[config.mk]
export PLATFORM = ihp-sg13g2
export DESIGN_NAME = sgd_mac_scheduler_flat
export DESIGN_NICKNAME = d
export VERILOG_FILES = /design/src/rtl/sgd_mac_scheduler_if.sv /design/src/rtl/sgd_mac_scheduler.sv /design/src/flat_wrapper.sv
export SDC_FILE = /design/constraint.sdc
export NUM_CORES = 1
export LEC_CHECK = 0
export CORE_MARGIN = 35
export CORE_UTILIZATION = 60
export DETAILED_ROUTE_END_ITERATION = 6
export DONT_BUFFER_PORTS = 1
export PLACE_DENSITY = 0.86
export SETUP_SLACK_MARGIN = 0.3
export SLEW_MARGIN = 20
export SYNTH_ARGS = -nofsm -noshare
export SYNTH_HDL_FRONTEND = slang
export SYNTH_SLANG_ARGS = --single-unit
[constraint.sdc]
create_clock -name CLK -period 2.3 [get_ports CLK]
set_input_delay 0.115 -clock CLK [delete_from_list [all_inputs] [get_ports CLK]]
set_output_delay 0.115 -clock CLK [all_outputs]
set_load 0.05 [all_outputs]
[src/rtl/sgd_mac_scheduler_if.sv]
// Handshake and datapath-control bundle between the SGD MAC scheduler and
// its environment (datapoint RAM, arithmetic datapath, host control).
interface sgd_mac_scheduler_if #(
  parameter int ADDR_WIDTH = 12,
  parameter int MAX_MUL    = 4,
  parameter int GRP_WIDTH  = 2
);
  // host control
  logic                  start;
  logic [3:0]            feat;
  logic [ADDR_WIDTH-1:0] data_points;
  logic [7:0]            epoch;
  logic                  hold;
  // RAM handshake
  logic                  data_valid;
  logic                  rd_req;
  logic [ADDR_WIDTH-1:0] addr;
  // datapath controls
  logic                  wt_load;
  logic [GRP_WIDTH-1:0]  grp_sel;
  logic [MAX_MUL-1:0]    lane_mask;
  logic                  opb_sel;
  logic                  acc_clr;
  logic                  acc_en;
  logic                  bias_en;
  logic                  err_latch;
  logic                  wt_we;
  logic                  bias_we;
  // status
  logic [7:0]            epoch_cnt;
  logic                  busy;
  logic                  done;

  // scheduler side
  modport master (
    input  start, feat, data_points, epoch, hold, data_valid,
    output rd_req, addr, wt_load, grp_sel, lane_mask, opb_sel, acc_clr,
           acc_en, bias_en, err_latch, wt_we, bias_we, epoch_cnt, busy, done
  );

  // environment side
  modport slave (
    output start, feat, data_points, epoch, hold, data_valid,
    input  rd_req, addr, wt_load, grp_sel, lane_mask, opb_sel, acc_clr,
           acc_en, bias_en, err_latch, wt_we, bias_we, epoch_cnt, busy, done
  );
endinterface

[src/rtl/sgd_mac_scheduler.sv]
// Cycle-level sequencer for the SGD linear-regression engine. Per data point:
// fetch, prediction over the feature groups, error latch, weight update over
// the same groups, then advance the point/epoch counters. No arithmetic here.
module sgd_mac_scheduler #(
  parameter int ADDR_WIDTH   = 12,
  parameter int MAX_FEATURES = 15,
  parameter int MAX_MUL      = 4,
  parameter int GRP_WIDTH    = 2
) (
  input  logic                CLK,
  input  logic                RST,
  sgd_mac_scheduler_if.master bus
);

  typedef enum logic [2:0] {
    ST_IDLE  = 3'd0,
    ST_LOADW = 3'd1,
    ST_FETCH = 3'd2,
    ST_PRED  = 3'd3,
    ST_ERR   = 3'd4,
    ST_UPD   = 3'd5,
    ST_NEXT  = 3'd6,
    ST_DONE  = 3'd7
  } state_t;

  localparam logic [3:0] MAX_FEAT_C = 4'(MAX_FEATURES);

  state_t                state_r;
  logic [3:0]            feat_r;
  logic [ADDR_WIDTH-1:0] dp_r;
  logic [7:0]            epoch_r;
  logic [GRP_WIDTH-1:0]  last_grp_r;
  logic                  rd_req_r;
  logic [ADDR_WIDTH-1:0] addr_r;
  logic [GRP_WIDTH-1:0]  grp_sel_r;
  logic                  opb_sel_r;
  logic                  acc_en_r;
  logic                  bias_en_r;
  logic                  err_latch_r;
  logic                  wt_we_r;
  logic                  bias_we_r;
  logic [7:0]            epoch_cnt_r;
  logic                  busy_r;
  logic                  done_r;

  logic [3:0]            feat_clamp_s;
  logic [GRP_WIDTH-1:0]  last_grp_s;
  logic                  read_hit_s;
  logic                  wt_load_s;
  logic                  acc_clr_s;
  logic [MAX_MUL-1:0]    lane_mask_s;

  // Clamp the requested feature count and derive the index of the last group (ngrp-1, at least group 0).
  always_comb begin
    feat_clamp_s = bus.feat;
    last_grp_s   = '0;
    if (bus.feat > MAX_FEAT_C) begin
      feat_clamp_s = MAX_FEAT_C;
    end else begin
      feat_clamp_s = bus.feat;
    end
    if (feat_clamp_s == 4'd0) begin
      last_grp_s = '0;
    end else begin
      last_grp_s = GRP_WIDTH'((8'(feat_clamp_s) - 8'd1) / 8'(MAX_MUL));
    end
  end

  // Read-completion strobes: data_valid only counts while a request is outstanding.
  always_comb begin
    read_hit_s = rd_req_r & bus.data_valid;
    wt_load_s  = 1'b0;
    acc_clr_s  = 1'b0;
    if (state_r == ST_LOADW) begin
      wt_load_s = read_hit_s;
    end else if (state_r == ST_FETCH) begin
      acc_clr_s = read_hit_s;
    end else begin
      wt_load_s = 1'b0;
      acc_clr_s = 1'b0;
    end
  end

  // Lane i is live when its feature index (1-based) falls within the active feature count.
  always_comb begin
    lane_mask_s = '0;
    if ((state_r == ST_PRED) || (state_r == ST_UPD)) begin
      for (int i = 0; i < MAX_MUL; i++) begin
        if ((8'(grp_sel_r) * 8'(MAX_MUL) + 8'(i) + 8'd1) <= 8'(feat_r)) begin
          lane_mask_s[i] = 1'b1;
        end else begin
          lane_mask_s[i] = 1'b0;
        end
      end
    end else begin
      lane_mask_s = '0;
    end
  end

  // Main sequencer: state plus every registered control output.
  always_ff @(posedge CLK or negedge RST) begin
    if (!RST) begin
      state_r     <= ST_IDLE;
      feat_r      <= 4'd0;
      dp_r        <= '0;
      epoch_r     <= 8'd0;
      last_grp_r  <= '0;
      rd_req_r    <= 1'b0;
      addr_r      <= '0;
      grp_sel_r   <= '0;
      opb_sel_r   <= 1'b0;
      acc_en_r    <= 1'b0;
      bias_en_r   <= 1'b0;
      err_latch_r <= 1'b0;
      wt_we_r     <= 1'b0;
      bias_we_r   <= 1'b0;
      epoch_cnt_r <= 8'd0;
      busy_r      <= 1'b0;
      done_r      <= 1'b0;
    end else begin
      case (state_r)
        ST_IDLE, ST_DONE: begin
          if (bus.start) begin
            feat_r      <= feat_clamp_s;
            dp_r        <= bus.data_points;
            epoch_r     <= bus.epoch;
            last_grp_r  <= last_grp_s;
            epoch_cnt_r <= 8'd0;
            addr_r      <= '0;
            rd_req_r    <= 1'b1;
            busy_r      <= 1'b1;
            done_r      <= 1'b0;
            state_r     <= ST_LOADW;
          end
        end
        ST_LOADW: begin
          if (read_hit_s) begin
            if ((epoch_r == 8'd0) || (dp_r == '0)) begin
              rd_req_r <= 1'b0;
              busy_r   <= 1'b0;
              done_r   <= 1'b1;
              addr_r   <= '0;
              state_r  <= ST_DONE;
            end else begin
              rd_req_r <= ~bus.hold;
              addr_r   <= ADDR_WIDTH'(1);
              state_r  <= ST_FETCH;
            end
          end
        end
        ST_FETCH: begin
          if (rd_req_r) begin
            // An issued request is never withdrawn by hold.
            if (bus.data_valid) begin
              rd_req_r  <= 1'b0;
              grp_sel_r <= '0;
              opb_sel_r <= 1'b0;
              acc_en_r  <= 1'b1;
              bias_en_r <= 1'b1;
              state_r   <= ST_PRED;
            end
          end else begin
            rd_req_r <= ~bus.hold;
          end
        end
        ST_PRED: begin
          bias_en_r <= 1'b0;
          if (grp_sel_r == last_grp_r) begin
            acc_en_r    <= 1'b0;
            err_latch_r <= 1'b1;
            grp_sel_r   <= '0;
            state_r     <= ST_ERR;
          end else begin
            grp_sel_r <= grp_sel_r + GRP_WIDTH'(1);
          end
        end
        ST_ERR: begin
          err_latch_r <= 1'b0;
          wt_we_r     <= 1'b1;
          bias_we_r   <= 1'b1;
          opb_sel_r   <= 1'b1;
          grp_sel_r   <= '0;
          state_r     <= ST_UPD;
        end
        ST_UPD: begin
          bias_we_r <= 1'b0;
          if (grp_sel_r == last_grp_r) begin
            wt_we_r   <= 1'b0;
            opb_sel_r <= 1'b0;
            grp_sel_r <= '0;
            state_r   <= ST_NEXT;
          end else begin
            grp_sel_r <= grp_sel_r + GRP_WIDTH'(1);
          end
        end
        ST_NEXT: begin
          if (addr_r < dp_r) begin
            addr_r   <= addr_r + ADDR_WIDTH'(1);
            rd_req_r <= ~bus.hold;
            state_r  <= ST_FETCH;
          end else begin
            epoch_cnt_r <= epoch_cnt_r + 8'd1;
            if ((epoch_cnt_r + 8'd1) == epoch_r) begin
              addr_r  <= '0;
              busy_r  <= 1'b0;
              done_r  <= 1'b1;
              state_r <= ST_DONE;
            end else begin
              addr_r   <= ADDR_WIDTH'(1);
              rd_req_r <= ~bus.hold;
              state_r  <= ST_FETCH;
            end
          end
        end
        default: begin
          state_r     <= ST_IDLE;
          rd_req_r    <= 1'b0;
          addr_r      <= '0;
          grp_sel_r   <= '0;
          opb_sel_r   <= 1'b0;
          acc_en_r    <= 1'b0;
          bias_en_r   <= 1'b0;
          err_latch_r <= 1'b0;
          wt_we_r     <= 1'b0;
          bias_we_r   <= 1'b0;
          busy_r      <= 1'b0;
          done_r      <= 1'b0;
        end
      endcase
    end
  end

  assign bus.rd_req    = rd_req_r;
  assign bus.addr      = addr_r;
  assign bus.wt_load   = wt_load_s;
  assign bus.grp_sel   = grp_sel_r;
  assign bus.lane_mask = lane_mask_s;
  assign bus.opb_sel   = opb_sel_r;
  assign bus.acc_clr   = acc_clr_s;
  assign bus.acc_en    = acc_en_r;
  assign bus.bias_en   = bias_en_r;
  assign bus.err_latch = err_latch_r;
  assign bus.wt_we     = wt_we_r;
  assign bus.bias_we   = bias_we_r;
  assign bus.epoch_cnt = epoch_cnt_r;
  assign bus.busy      = busy_r;
  assign bus.done      = done_r;

endmodule

[src/flat_wrapper.sv]
// flat-port wrapper written by rule: the top's interface ports become plain ports
module sgd_mac_scheduler_flat 
#(
  parameter int ADDR_WIDTH   = 12,
  parameter int MAX_FEATURES = 15,
  parameter int MAX_MUL      = 4,
  parameter int GRP_WIDTH    = 2
)
  (CLK, RST, bus_start, bus_feat, bus_data_points, bus_epoch, bus_hold, bus_data_valid, bus_rd_req, bus_addr, bus_wt_load, bus_grp_sel, bus_lane_mask, bus_opb_sel, bus_acc_clr, bus_acc_en, bus_bias_en, bus_err_latch, bus_wt_we, bus_bias_we, bus_epoch_cnt, bus_busy, bus_done);
  sgd_mac_scheduler_if #(.ADDR_WIDTH(ADDR_WIDTH), .MAX_MUL(MAX_MUL), .GRP_WIDTH(GRP_WIDTH)) bus_i ();
  input  logic CLK;
  input  logic RST;
  input wire logic [$bits(bus_i.start)-1:0] bus_start;
  input wire logic [$bits(bus_i.feat)-1:0] bus_feat;
  input wire logic [$bits(bus_i.data_points)-1:0] bus_data_points;
  input wire logic [$bits(bus_i.epoch)-1:0] bus_epoch;
  input wire logic [$bits(bus_i.hold)-1:0] bus_hold;
  input wire logic [$bits(bus_i.data_valid)-1:0] bus_data_valid;
  output wire logic [$bits(bus_i.rd_req)-1:0] bus_rd_req;
  output wire logic [$bits(bus_i.addr)-1:0] bus_addr;
  output wire logic [$bits(bus_i.wt_load)-1:0] bus_wt_load;
  output wire logic [$bits(bus_i.grp_sel)-1:0] bus_grp_sel;
  output wire logic [$bits(bus_i.lane_mask)-1:0] bus_lane_mask;
  output wire logic [$bits(bus_i.opb_sel)-1:0] bus_opb_sel;
  output wire logic [$bits(bus_i.acc_clr)-1:0] bus_acc_clr;
  output wire logic [$bits(bus_i.acc_en)-1:0] bus_acc_en;
  output wire logic [$bits(bus_i.bias_en)-1:0] bus_bias_en;
  output wire logic [$bits(bus_i.err_latch)-1:0] bus_err_latch;
  output wire logic [$bits(bus_i.wt_we)-1:0] bus_wt_we;
  output wire logic [$bits(bus_i.bias_we)-1:0] bus_bias_we;
  output wire logic [$bits(bus_i.epoch_cnt)-1:0] bus_epoch_cnt;
  output wire logic [$bits(bus_i.busy)-1:0] bus_busy;
  output wire logic [$bits(bus_i.done)-1:0] bus_done;
  assign bus_i.start = bus_start;
  assign bus_i.feat = bus_feat;
  assign bus_i.data_points = bus_data_points;
  assign bus_i.epoch = bus_epoch;
  assign bus_i.hold = bus_hold;
  assign bus_i.data_valid = bus_data_valid;
  assign bus_rd_req = bus_i.rd_req;
  assign bus_addr = bus_i.addr;
  assign bus_wt_load = bus_i.wt_load;
  assign bus_grp_sel = bus_i.grp_sel;
  assign bus_lane_mask = bus_i.lane_mask;
  assign bus_opb_sel = bus_i.opb_sel;
  assign bus_acc_clr = bus_i.acc_clr;
  assign bus_acc_en = bus_i.acc_en;
  assign bus_bias_en = bus_i.bias_en;
  assign bus_err_latch = bus_i.err_latch;
  assign bus_wt_we = bus_i.wt_we;
  assign bus_bias_we = bus_i.bias_we;
  assign bus_epoch_cnt = bus_i.epoch_cnt;
  assign bus_busy = bus_i.busy;
  assign bus_done = bus_i.done;
  sgd_mac_scheduler #(.ADDR_WIDTH(ADDR_WIDTH), .MAX_FEATURES(MAX_FEATURES), .MAX_MUL(MAX_MUL), .GRP_WIDTH(GRP_WIDTH)) u_core (.CLK(CLK), .RST(RST), .bus(bus_i));
endmodule
Word level (Yosys, flattened, before mapping)
Cells that the tools add are included.

Add/subtract/negate cells: 10. Multipliers: 0. Divide/modulo/power cells: 0. $lt $le $gt $ge: 5. Eq/ne operators: 19. Shift operators: 0. Multiplexer cells: 63. Bitwise logic cells: 2. Reduce and logical (&&, ||, !) cells: 28.

Operators by type and width (number): 12-bit two-way mux (3); 12-bit one-hot mux with 3 select lines (1); 8-bit by 1-bit adder with 8-bit output, second input constant (4); 8-bit by 4-bit less-or-equal comparator with 1-bit output (4); 1-bit two-way mux (31); 3-bit two-way mux (9); 3-bit one-hot mux with 7 select lines (1); 8-bit two-way mux (2); 8-bit one-hot mux with 2 select lines (1); 12-bit by 1-bit adder with 12-bit output, second input constant (1); 3-bit equality test, second input constant (4); 12-bit zero test (1); 12-bit less-than comparator (1); 2-bit inequality test, second input constant (6); 3-bit AND reduction (4); 4-bit AND reduction (3); 6-bit AND reduction (2); 4-bit by 2-bit adder with 5-bit output, second input constant (2); 1-bit one-hot mux with 2 select lines (5); 1-bit one-hot mux with 3 select lines (3); 3-bit nonzero test (3); 8-bit equality test (1); 8-bit zero test (1); 2-bit two-way mux (4); 20 further kinds (30).

Register bits after elaboration: 60. Bits in latches: 0. RAM bits: 0. ROM bits: 0. Bits of input ports: 29. Output and inout port bits: 37. Logic and storage cells: 144. Memories: 0.

Longest topological paths before layout
Gate-level depths: netlist (run 1).

Depth after elaboration: 5. Gate-level depth with buffers: 10. Gate-level depth less buffers: 7.

Worst setup path after synthesis (run 1)
No wires, ideal clock.

Path type: reg2reg. Start: register u_core.epoch_cnt_r[2] (netlist: u_core.bus.epoch_cnt[2]). End: register u_core.rd_req_r (netlist: u_core.bus.rd_req). Library setup time: 0.122 ns. Arrival time: 1.589 ns. Required time: 2.178 ns. Setup slack: 0.589 ns. Stages on the path, launching flop included: 10. Path buffers: 3. Clock period less this slack: 1.711 ns. Path through: dfrbpq_1 -> buf_8 -> and3_1 -> buf_4 -> and3_1 -> buf_4 -> mux2_1 -> a221oi_1 -> and4_1 -> mux2_1.

Cells in the longest elaborated chain, start to end: 4.

Ends and longest elaborated chain: start, declared (RTL line sgd_mac_scheduler.sv:42) `logic [7:0] epoch_cnt_r;`; start signal, assigned (RTL line sgd_mac_scheduler.sv:202) `epoch_cnt_r <= epoch_cnt_r + 8'd1;`; 8-bit by 1-bit adder with 8-bit output (RTL line sgd_mac_scheduler.sv:203) `if ((epoch_cnt_r + 8'd1) == epoch_r) begin`; 8-bit equality test (RTL line sgd_mac_scheduler.sv:203); 3-bit by 2-bit inequality test with 1-bit output (no line); 4-bit AND reduction (no line); end signal, assigned (RTL line sgd_mac_scheduler.sv:163) `rd_req_r <= ~bus.hold;`; end signal, assigned (RTL line sgd_mac_scheduler.sv:199) `rd_req_r <= ~bus.hold;`; end signal, assigned (RTL line sgd_mac_scheduler.sv:210) `rd_req_r <= ~bus.hold;`; end, declared (RTL line sgd_mac_scheduler.sv:33) `logic rd_req_r;`.

No other way between the ends. A chain may end at the register's enable or synchronous reset.

Final worst setup path (run 1)
Start: register u_core.epoch_cnt_r[0] (netlist: u_core.bus.epoch_cnt[0]). End: register u_core.busy_r (netlist: u_core.bus.busy).

Cells in the longest elaborated chain, start to end: 4.

Ends and longest elaborated chain: 8-bit by 1-bit adder with 8-bit output (RTL line sgd_mac_scheduler.sv:203); 8-bit equality test (RTL line sgd_mac_scheduler.sv:203); 2-bit by 1-bit inequality test with 1-bit output (no line); 6-bit AND reduction (no line); end signal, assigned (RTL line sgd_mac_scheduler.sv:140) `busy_r <= 1'b0;`; end signal, assigned (RTL line sgd_mac_scheduler.sv:205) `busy_r <= 1'b0;`; end signal, assigned (RTL line sgd_mac_scheduler.sv:226) `busy_r <= 1'b0;`; end, declared (RTL line sgd_mac_scheduler.sv:43) `logic busy_r;`.

No other way between the ends.

==> impl_results.md, run 1 <==
- Outcome: finished with violations
- Violated checks: max-fanout violations
- Most frequent cell after synthesis: dfrbpq_1
- Main flop type after synthesis: dfrbpq_1
- Syn Area/Cell: 15.7 µm²
- Top cell by count, worst path: and3_1
- First-pass DRT Iterations: 5
- # resized after CTS: 0
- Fmax: 0.547 GHz
- CP Data Required Time: 2510 ps
- Metal2 Wirelength: 7330 µm
- Reg2reg setup slack: 470 ps
- Layout Nets: around 520
- Fin. Hold Viols: 0
- Crit end category: flop
- Grt ovf: 0
- Fraction of layout cells with a size suffix above 1: 4.70%
- Largest net degree at the start of global routing: 61
- # rows: 27
- Vias/cell: 6.78
- Post-DP HPWL: about 11000 µm
- Chip height: 177 µm
- CP max-delay cell: dfrbpq_1
- ANT cells: 0
- Ports: 66
- Hold depth: 4
- DIE AREA: around 0.031 mm²
- Core Box Area: between 0.01 and 0.015 mm²
- Post-layout util: 69.4%
- Area grow syn2layout: 10.3%
- First-pass GRT wire length: 21500 µm
- R2r endpoint: u_core.bus.busy$_DFFE_PN0P_
- Tcrit/Tclk final: 79.4%
- Drc violations: 0
- Peak supply drop: 10500 µV
- CTS Hold Bufs: 27
- Final GP Congestion: 0.502
- Area leader, netlist: dfrbpq_1
- Largest stage delay, worst path: 370 ps
- DR iter-0 viols: 169
- Worst-path clk slew: 30 ps
- Routed WL: 14100 µm
- H-tree levels: 4
- Routed len/inst: roughly 29 µm
- Combinational share of power: 31.9%
- RSZ-0062 raised after global routing: false
- Max Cap Violations: 0
- Yosys reg bits: 60
- Clock share of power: 16.8%
- CP Max Fanout: 6
- CTS max path bufs: 2
- Worst Reg-to-Reg Cells: 7
- Share of the synthesized area in the top cell type: 42.9%
- Sink Count: 60
- All-layer global routing usage: 6.02%
- Vias in the first global route: 3182
- CTS tree: built
- Sequential share of power: 51.3%
- Final ANT Viol Nets: 0
- Crit-path cells: and3_1 -> and3_1 -> mux2_1 -> a221oi_1 -> nand2b_1 -> nand3_1 -> a21o_1
- Critical Path Start Type: flop
- Routed vias: between 3000 and 4000
- Hold endpoint: u_core.last_grp_r[0]$_DFFE_PN0P_
- Unique masters post-synth: 32
- Slew Limit Fails: 0
- Fin crit period: around 1800 ps
- Pwr per Cell Area: 640 mW/mm²
- Post-Syn Instances: 437
- Reg-to-reg startpoint: u_core.bus.epoch_cnt[0]$_DFFE_PN0P_
- Routed wl Metal4: 556 µm
- I/O Buffers: 0
- Total negative setup slack: 0 ps
- Post-CTS Setup Bufs: 0
- Pins over their fanout limit: 1
- Final setup fails: 0
- Least-Margin Pin Slew: between 400 and 500 ps
- Worst slew margin: 81.2%
- Crit path DAT: slightly above 2000 ps
- Initial core utilization: between 60 and 70%
- Tap cells: 0
- Die Wd: 177 µm
- Post-Layout Cell Count: a little under 500
- Cell-internal power: 3160 µW
- Inserted Clock Buffers: 17
- Worst Setup SP: u_core.bus.epoch_cnt[0]$_DFFE_PN0P_
- Cells after DPL: about 430
- P_sw: about 1700 µW
- Root buf cell: buf_4
- Worst-skew pair later-pin latency: 330 ps
- Antenna violations before repair: 0
- Leakage: 0.262 µW
- Synth cell count leaders: 60 x dfrbpq_1, 44 x o21ai_1, 41 x nand2_1, 28 x nand3_1, 27 x nor2_1
- Synth Net Count: 466
- Top post-synthesis cells by area: dfrbpq_1 43%, mux2_1 6.4%, o21ai_1 5.8%
- Hold Crit Class: in -> reg
- Ys Warns: 1
- Sequential fraction of the synthesis area: approximately 43%
- Sw Ratio: 34.7%
- Hold Startpoint: bus_feat[0]
- CP Class: reg -> reg
- Metal3 Routed Length: 6170 µm
- Final clock skew: 1.84 ps
- Post-Syn Area: between 0.006 and 0.007 mm²
power groups by stage:
| stage | sequential [µW] | combinational, µW | clock (µW) |
|---|---|---|---|
| 2_1_floorplan | 2400 | 1330 | 0 |
| 3_3_place_gp | 2480 | 1420 | 0 |
| 3_5_place_dp | 2500 | 1480 | 0 |
| 4_1_cts | 2490 | 1530 | 827 |
| 5_1_grt | 2530 | 1710 | 867 |
| 6_report | 2480 | 1540 | 811 |
layout make-up:
type / count / area (µm²)
repair buffers: 64 / 709
clock inverters: 4 / 21.8
clock buffers: 17 / 392
multi-input cells: 320 / 3360
inverters: 24 / 131
flip-flops and latches: 60 / 2940
fillers: 486 / 3330
routing by layer:
layer / GRT usage [%] / share of wire (%) / up-vias
Metal5: 0 / 0 / -
Metal3: 9.24 / 44 / 108
Metal2: 15.5 / 52 / 1543
Metal1: - / - / 1664
Metal4: 0 / 4.0 / 0
critical path, delay by kind of cell (launching register included):
| kind | cells | cell delay, ps |
|---|---|---|
| flip-flops | 1 | 370 |
| AO/OA/AOI/OAI | 2 | 400 |
| AND/OR/NAND/NOR | 4 | 760 |
| multiplexers | 1 | 200 |
cells by family after synthesis:
group / synth area share (%)
compound gates: 13.0
xor+xnor: 4.67
buf+inv: 8.01
flops: 42.9
mux: 6.36
simple gates: 25.0
worst max path at each step:
stage / end / slack (ps) / depth (start not counted)
4_1_cts: u_core.bus.busy$_DFFE_PN0P_ / 490 / 7
2_1_floorplan: u_core.bus.rd_req$_DFFE_PN0P_ / 590 / 9
6_report: u_core.bus.busy$_DFFE_PN0P_ / 470 / 7
3_5_place_dp: u_core.bus.busy$_DFFE_PN0P_ / 480 / 7
5_1_grt: u_core.bus.busy$_DFFE_PN0P_ / 390 / 7
3_3_place_gp: u_core.bus.busy$_DFFE_PN0P_ / 570 / 7
state kept, by name, summed over array words and instances (netlist names):
register,count
u_core.bus.acc_en,1
u_core.bus.addr,12
u_core.dp_r,12
u_core.bus.busy,1
u_core.bus.done,1
u_core.bus.rd_req,1
u_core.bus.opb_sel,1
u_core.last_grp_r,2
u_core.epoch_r,8
u_core.feat_r,4
u_core.state_r,3
u_core.bus.wt_we,1
u_core.bus.bias_we,1
u_core.bus.err_latch,1
u_core.bus.epoch_cnt,8
u_core.bus.grp_sel,2
u_core.bus.bias_en,1
per-stage QoR:
step           area, µm²  power [µW]  setup slack (ps)  hold WS, ps
3_3_place_gp        6620        3910               575          214
6_report            7550        4830               473         30.9
4_1_cts             7480        4850               487         17.9
3_5_place_dp        6620        3980               484          219
2_1_floorplan       6840        3740               589          211
5_1_grt             7550        5100               391         32.9
layout by cell type (no fill, tap or decap):
cell type      synthesis  final
nand2b_1              17     17
nor4_1                 6      6
a21o_1                 9      9
nor2b_2                1      1
buf_8                  7     16
buf_4                  7      1
nor2b_1               13     13
or2_1                  4      4
dfrbpq_1              60     60
o21ai_1               44     44
nand3b_1               8      8
a21oi_1               17     17
xor2_1                 9      9
or3_1                  1      1
or4_1                  4      4
nand4_1                7      7
nand3_1               28     28
nor3_1                 9      9
and4_1                 1      1
buf_1                 12     37
nand2_1               41     41
nor2_2                 3      3
a22oi_1                6      6
mux2_1                24     24
a221oi_1              11     11
and2_1                10     10
and3_1                 5      5
nor4_2                 2      2
xnor2_1               13     13
dlygate4sd3_1          0     27
inv_1                 24     28
nor2_1                27     27
(Power assumes the default switching activity.)
==> run 2, diff against run 1 <==
clock period = 1.8 ns   (was 2.3 ns; I/O delays follow)
==> impl_results.md, run 2 (synthesis results as in run 1) <==
- Die Wd: between 150 and 200 µm
- Final clock skew: between 4 and 5 ps
- Leakage: 0.231 µW
- Least-Margin Pin Slew: 347 ps
- Metal2 Wirelength: about 8500 µm
- Metal3 Routed Length: ~6500 µm
- Worst Hold Slack: 21.3 ps
- Core Box Area: 0.0109 mm²
- Routed vias: 3612
- DR iter-0 viols: roughly 240
- Worst slew margin: 86.2%
- Crit end category: flop
- Tcrit/Tclk final: 85.6%
- Sink Count: 60
- Pwr per Cell Area: 814 mW/mm²
- Routed len/inst: 28.4 µm
- Max Cap Violations: 0
- Crit path DAT: 1740 ps
- First-pass DRT Iterations: 5
- I/O Buffers: 0
- Worst-path clk slew: 30 ps
- Largest net degree at the start of global routing: 61
- Fmax: ~0.65 GHz
- Initial core utilization: 62.9%
- Total negative setup slack: 0 ps
- Fraction of layout cells with a size suffix above 1: 12.8%
- H-tree levels: 4
- # rows: 27
- Chip height: 177 µm
- Critical Path Start Type: flop
- Post-Layout Cell Count: 555
- Final GP Congestion: 0.513
- Violated checks: max-fanout violations
- Outcome: finished with violations
- Grt ovf: 0
- Peak supply drop: between 8000 and 9000 µV
- Post-DP HPWL: 10900 µm
- Final ANT Viol Nets: 0
- Drc violations: 0
- Cells after DPL: about 450
- RSZ-0062 raised after global routing: true
- CP Class: reg -> reg
- Hold Crit Class: in -> reg
- Commonest non-fill, non-tap cell in the layout: buf_1
- Routed WL: 15800 µm
- Final setup fails: 0
- Slew Limit Fails: 0
- Layout Nets: 571
- DIE AREA: 0.0313 mm²
- CTS tree: built
- CP Data Required Time: 2000 ps
- Worst-skew pair later-pin latency: 340 ps
- Ports: between 60 and 70
- All-layer global routing usage: 6.38%
- # fillers: 445
- Pins over their fanout limit: 2
- CP Max Fanout: 6
- CTS max path bufs: 2
- ANT cells: 0
- Commonest cells after routing, fill and taps aside: 77 x buf_1, 48 x dfrbpq_1, 44 x o21ai_1, 41 x nand2_1, 28 x nand3_1
- Fin crit period: 1540 ps
- Inserted Clock Buffers: 17
- Routed wl Metal4: 761 µm
- First-pass GRT wire length: 22800 µm
- Tap cells: 0
- Antenna violations before repair: 0
- Vias in the first global route: roughly 3300
- Vias/cell: ~6.5
- Fin. Hold Viols: 0
- Area grow syn2layout: 20.2%
- Root buf cell: buf_4
run 2: area by class of cell:
| class | count | area [µm²] | area share (%) |
|---|---|---|---|
| multi-input cells | 320 | 3380 | 41.1 |
| flip-flops and latches | 60 | 2960 | 36.0 |
| repair buffers | 119 | 1260 | 15.3 |
| clock buffers | 28 | 472 | 5.74 |
| inverters | 24 | 132 | 1.61 |
| clock inverters | 4 | 21.8 | 0.265 |
run 2: per-layer routing:
layer	global-route usage [%]	vias up	part of all wire, %
Metal4	0	11	4.8
Metal1	-	1780	-
Metal2	16.3	1684	54
Metal5	0	-	0.25
Metal3	9.87	137	41
run 2: what timing repair did:
item,CTS,global route
setup buffers,10,31
pin swaps,6,14
gates resized for setup,11,29
endpoints found under the setup margin,13,29
endpoints found under the hold margin,88,60
cloned,0,0
hold buffers,26,2
run 2: worst paths after layout:
check	startpoint	endpoint	slack (ps)	cells past startpoint
setup / recovery	u_core.bus.addr[9]$_DFFE_PN0P_	u_core.state_r[0]$_DFFE_PN0P_	260	9
hold reg to reg	u_core.last_grp_r[1]$_DFFE_PN0P_	u_core.last_grp_r[1]$_DFFE_PN0P_	300	2
min in group asynchronous	RST	u_core.bus.addr[9]$_DFFE_PN0P_	440	2
max in group asynchronous	RST	u_core.bus.bias_we$_DFFE_PN0P_	1320	2
hold / removal	bus_feat[0]	u_core.last_grp_r[0]$_DFFE_PN0P_	20	3
setup reg to reg	u_core.bus.addr[9]$_DFFE_PN0P_	u_core.state_r[0]$_DFFE_PN0P_	260	9
run 2: metrics by stage:
step / worst slack (ps) / power [µW] / util (%) / instance area, µm²
6_report: 259 / 6690 / 75.6 / 8220
5_1_grt: 188 / 7030 / 75.6 / 8220
4_1_cts: 311 / 6480 / 72.0 / 7830
3_5_place_dp: 201 / 5200 / 62.7 / 6820
3_3_place_gp: 294 / 5110 / 62.7 / 6820
2_1_floorplan: 220 / 4780 / - / 6880
run 2: worst max-delay path: stages, from the launching register on:
cell      delay, ps
dfrbpq_2        220
xor2_1          130
nor4_2          190
a221oi_1         80
nor2b_1         180
o21ai_1         160
buf_1           120
buf_8            80
nand2b_1        110
a221oi_1        140
run 2: report_power, final:
part | internal (µW) | switching, µW
Combinational | 1050 | 1450
Sequential | 2550 | 462
Clock | 744 | 428
==> run 3, diff against run 2 <==
clock period = 1.7 ns   (was 1.8 ns; I/O delays follow)
==> impl_results.md, run 3 (synthesis results as in run 1) <==
- Violated checks: max-fanout violations
- Final setup fails: 0
- Antenna violations before repair: 0
- Largest net degree at the start of global routing: 61
- Area grow syn2layout: 23.0%
- Setup WS pre-CTS: 142 ps
- Tap cells: 0
- Fin crit period: between 1500 and 2000 ps
- Critical Path Start Type: flop
- Post-DP HPWL: 11300 µm
- CP Max Fanout: 4
- Reg2reg setup slack: 170 ps
- DR iter-0 viols: 223
- CP max-delay cell: dfrbpq_2
- CTS tree: built
- CP Class: reg -> reg
- Commonest cells after routing, fill and taps aside: 88 x buf_1, 44 x o21ai_1, 41 x nand2_1, 41 x dfrbpq_1
- CP Buf/Inv Count: 1
- ANT cells: 0
- CTS max path bufs: 2
- Worst-skew pair later-pin latency: 330 ps
- Initial core utilization: 62.9%
- Commonest non-fill, non-tap cell in the layout: buf_1
- Final instance area: 0.00842 mm²
- Worst setup margin: 170 ps
- Hold depth: 3
- Fmax: 0.654 GHz
- Dpl cell area: slightly below 0.007 mm²
- Die Wd: 177 µm
- Post-Layout Cell Count: 570
- Top cell by count, worst path: a221oi_1
- Outcome: finished with violations
- Sink Count: 60
- Chip height: 177 µm
- I/O Buffers: 0
- Critical path depth: 8
- H-tree levels: 4
- Worst slew margin: slightly below 90%
- Routed len/inst: 29.5 µm
- Fraction of layout cells with a size suffix above 1: approximately 14%
- Peak supply drop: 10400 µV
- Ports: 66
- Worst Hold Slack: 27.0 ps
- Worst-path clk slew: 30 ps
- Crit path DAT: 1700 ps
- Crit-path cells: nand2b_1 -> a221oi_1 -> a221oi_1 -> a221oi_1 -> o21ai_1 -> buf_1 -> nand2b_1 -> a221oi_1
- Crit end category: flop
- Pins over their fanout limit: 2
- Core Box Area: roughly 0.011 mm²
- Grt ovf: 0
- CP Data Required Time: approximately 1900 ps
- Root buf cell: buf_4
- Routed vias: 3844
- Hold endpoint: u_core.last_grp_r[0]$_DFFE_PN0P_
- Drc violations: 0
- Total negative setup slack: 0 ps
- # rows: 27
- DIE AREA: ~0.031 mm²
- Vias/cell: 6.74
- # fillers: 420
- Pwr per Cell Area: ~860 mW/mm²
- Hold Crit Class: in -> reg
- Max Cap Violations: 0
- Final clock skew: 8.17 ps
- Routed WL: 16800 µm
- Leakage: 0.226 µW
- Inserted Clock Buffers: 17
- Cells after DPL: 455
- First-pass DRT Iterations: 4
- Worst Reg-to-Reg Cells: 8
- Largest stage delay, worst path: 200 ps
- Least-Margin Pin Slew: 340 ps
- Family with the most delay on the worst path: compound AO/OA/AOI/OAI gates
- RSZ-0062 raised after global routing: true
- Final GP Congestion: 0.507
- Hold Startpoint: bus_feat[1]
- Slew Limit Fails: 0
- Fin. Hold Viols: 0
- First-pass GRT wire length: ~24000 µm
- R2r endpoint: u_core.state_r[0]$_DFFE_PN0P_
- Layout Nets: 588
- All-layer global routing usage: 6.84%
- Tcrit/Tclk final: about nine tenths
- Reg-to-reg startpoint: u_core.dp_r[1]$_DFFE_PN0P_
- Final ANT Viol Nets: 0
- Vias in the first global route: 3550
-- run 3: routing by layer --
metal   wire length, µm  share of wire [%]  GRT usage [%]
Metal2             8350                 50           17.3
Metal3             6840                 41           10.1
Metal4             1570                9.3          0.757
Metal5               65               0.39              0
-- run 3: cell type report --
type / instances / area, µm² / area share [%]
Multi-Input combinational cell: 320 / 3390 / 40.3
Timing Repair Buffer: 136 / 1430 / 17.0
Sequential cell: 60 / 2970 / 35.3
Inverter: 24 / 143 / 1.70
Clock buffer: 26 / 457 / 5.43
Clock inverter: 4 / 21.8 / 0.259
-- run 3: metrics by stage --
stage	power, µW	util, %
5_1_grt	7620	77.4
4_1_cts	6990	74.1
2_1_floorplan	5080	-
3_3_place_gp	5420	62.9
3_5_place_dp	5540	62.9
6_report	7260	77.4
-- run 3: how the worst max path moves through the flow --
stage,from,endpoint,slack [ps]
6_report,u_core.dp_r[1]$_DFFE_PN0P_,u_core.state_r[0]$_DFFE_PN0P_,170
2_1_floorplan,u_core.bus.epoch_cnt[2]$_DFFE_PN0P_,u_core.bus.busy$_DFFE_PN0P_,120
4_1_cts,u_core.dp_r[1]$_DFFE_PN0P_,u_core.state_r[0]$_DFFE_PN0P_,220
3_5_place_dp,u_core.bus.epoch_cnt[2]$_DFFE_PN0P_,u_core.bus.busy$_DFFE_PN0P_,140
3_3_place_gp,u_core.bus.epoch_cnt[2]$_DFFE_PN0P_,u_core.bus.busy$_DFFE_PN0P_,200
5_1_grt,u_core.dp_r[0]$_DFFE_PN0P_,u_core.bus.epoch_cnt[2]$_DFFE_PN0P_,70
-- run 3: repair_timing --
item,CTS,global route
pin swaps,26,28
setup buffers,28,28
resized for setup,26,22
hold endpoints to repair,88,60
endpoints found under the setup margin,30,27
hold buffers,27,2
-- run 3: worst min-delay path, stage by stage --
cell	delay, ps
o21ai_1	90
a21oi_1	70
a21o_1	80
-- run 3: where the power goes --
group | internal, µW | total [µW] | switching [µW]
clock | 774 | 1210 | 436
combinational | 1210 | 2840 | 1630
sequential | 2710 | 3210 | 494
total | 4700 | 7260 | 2560
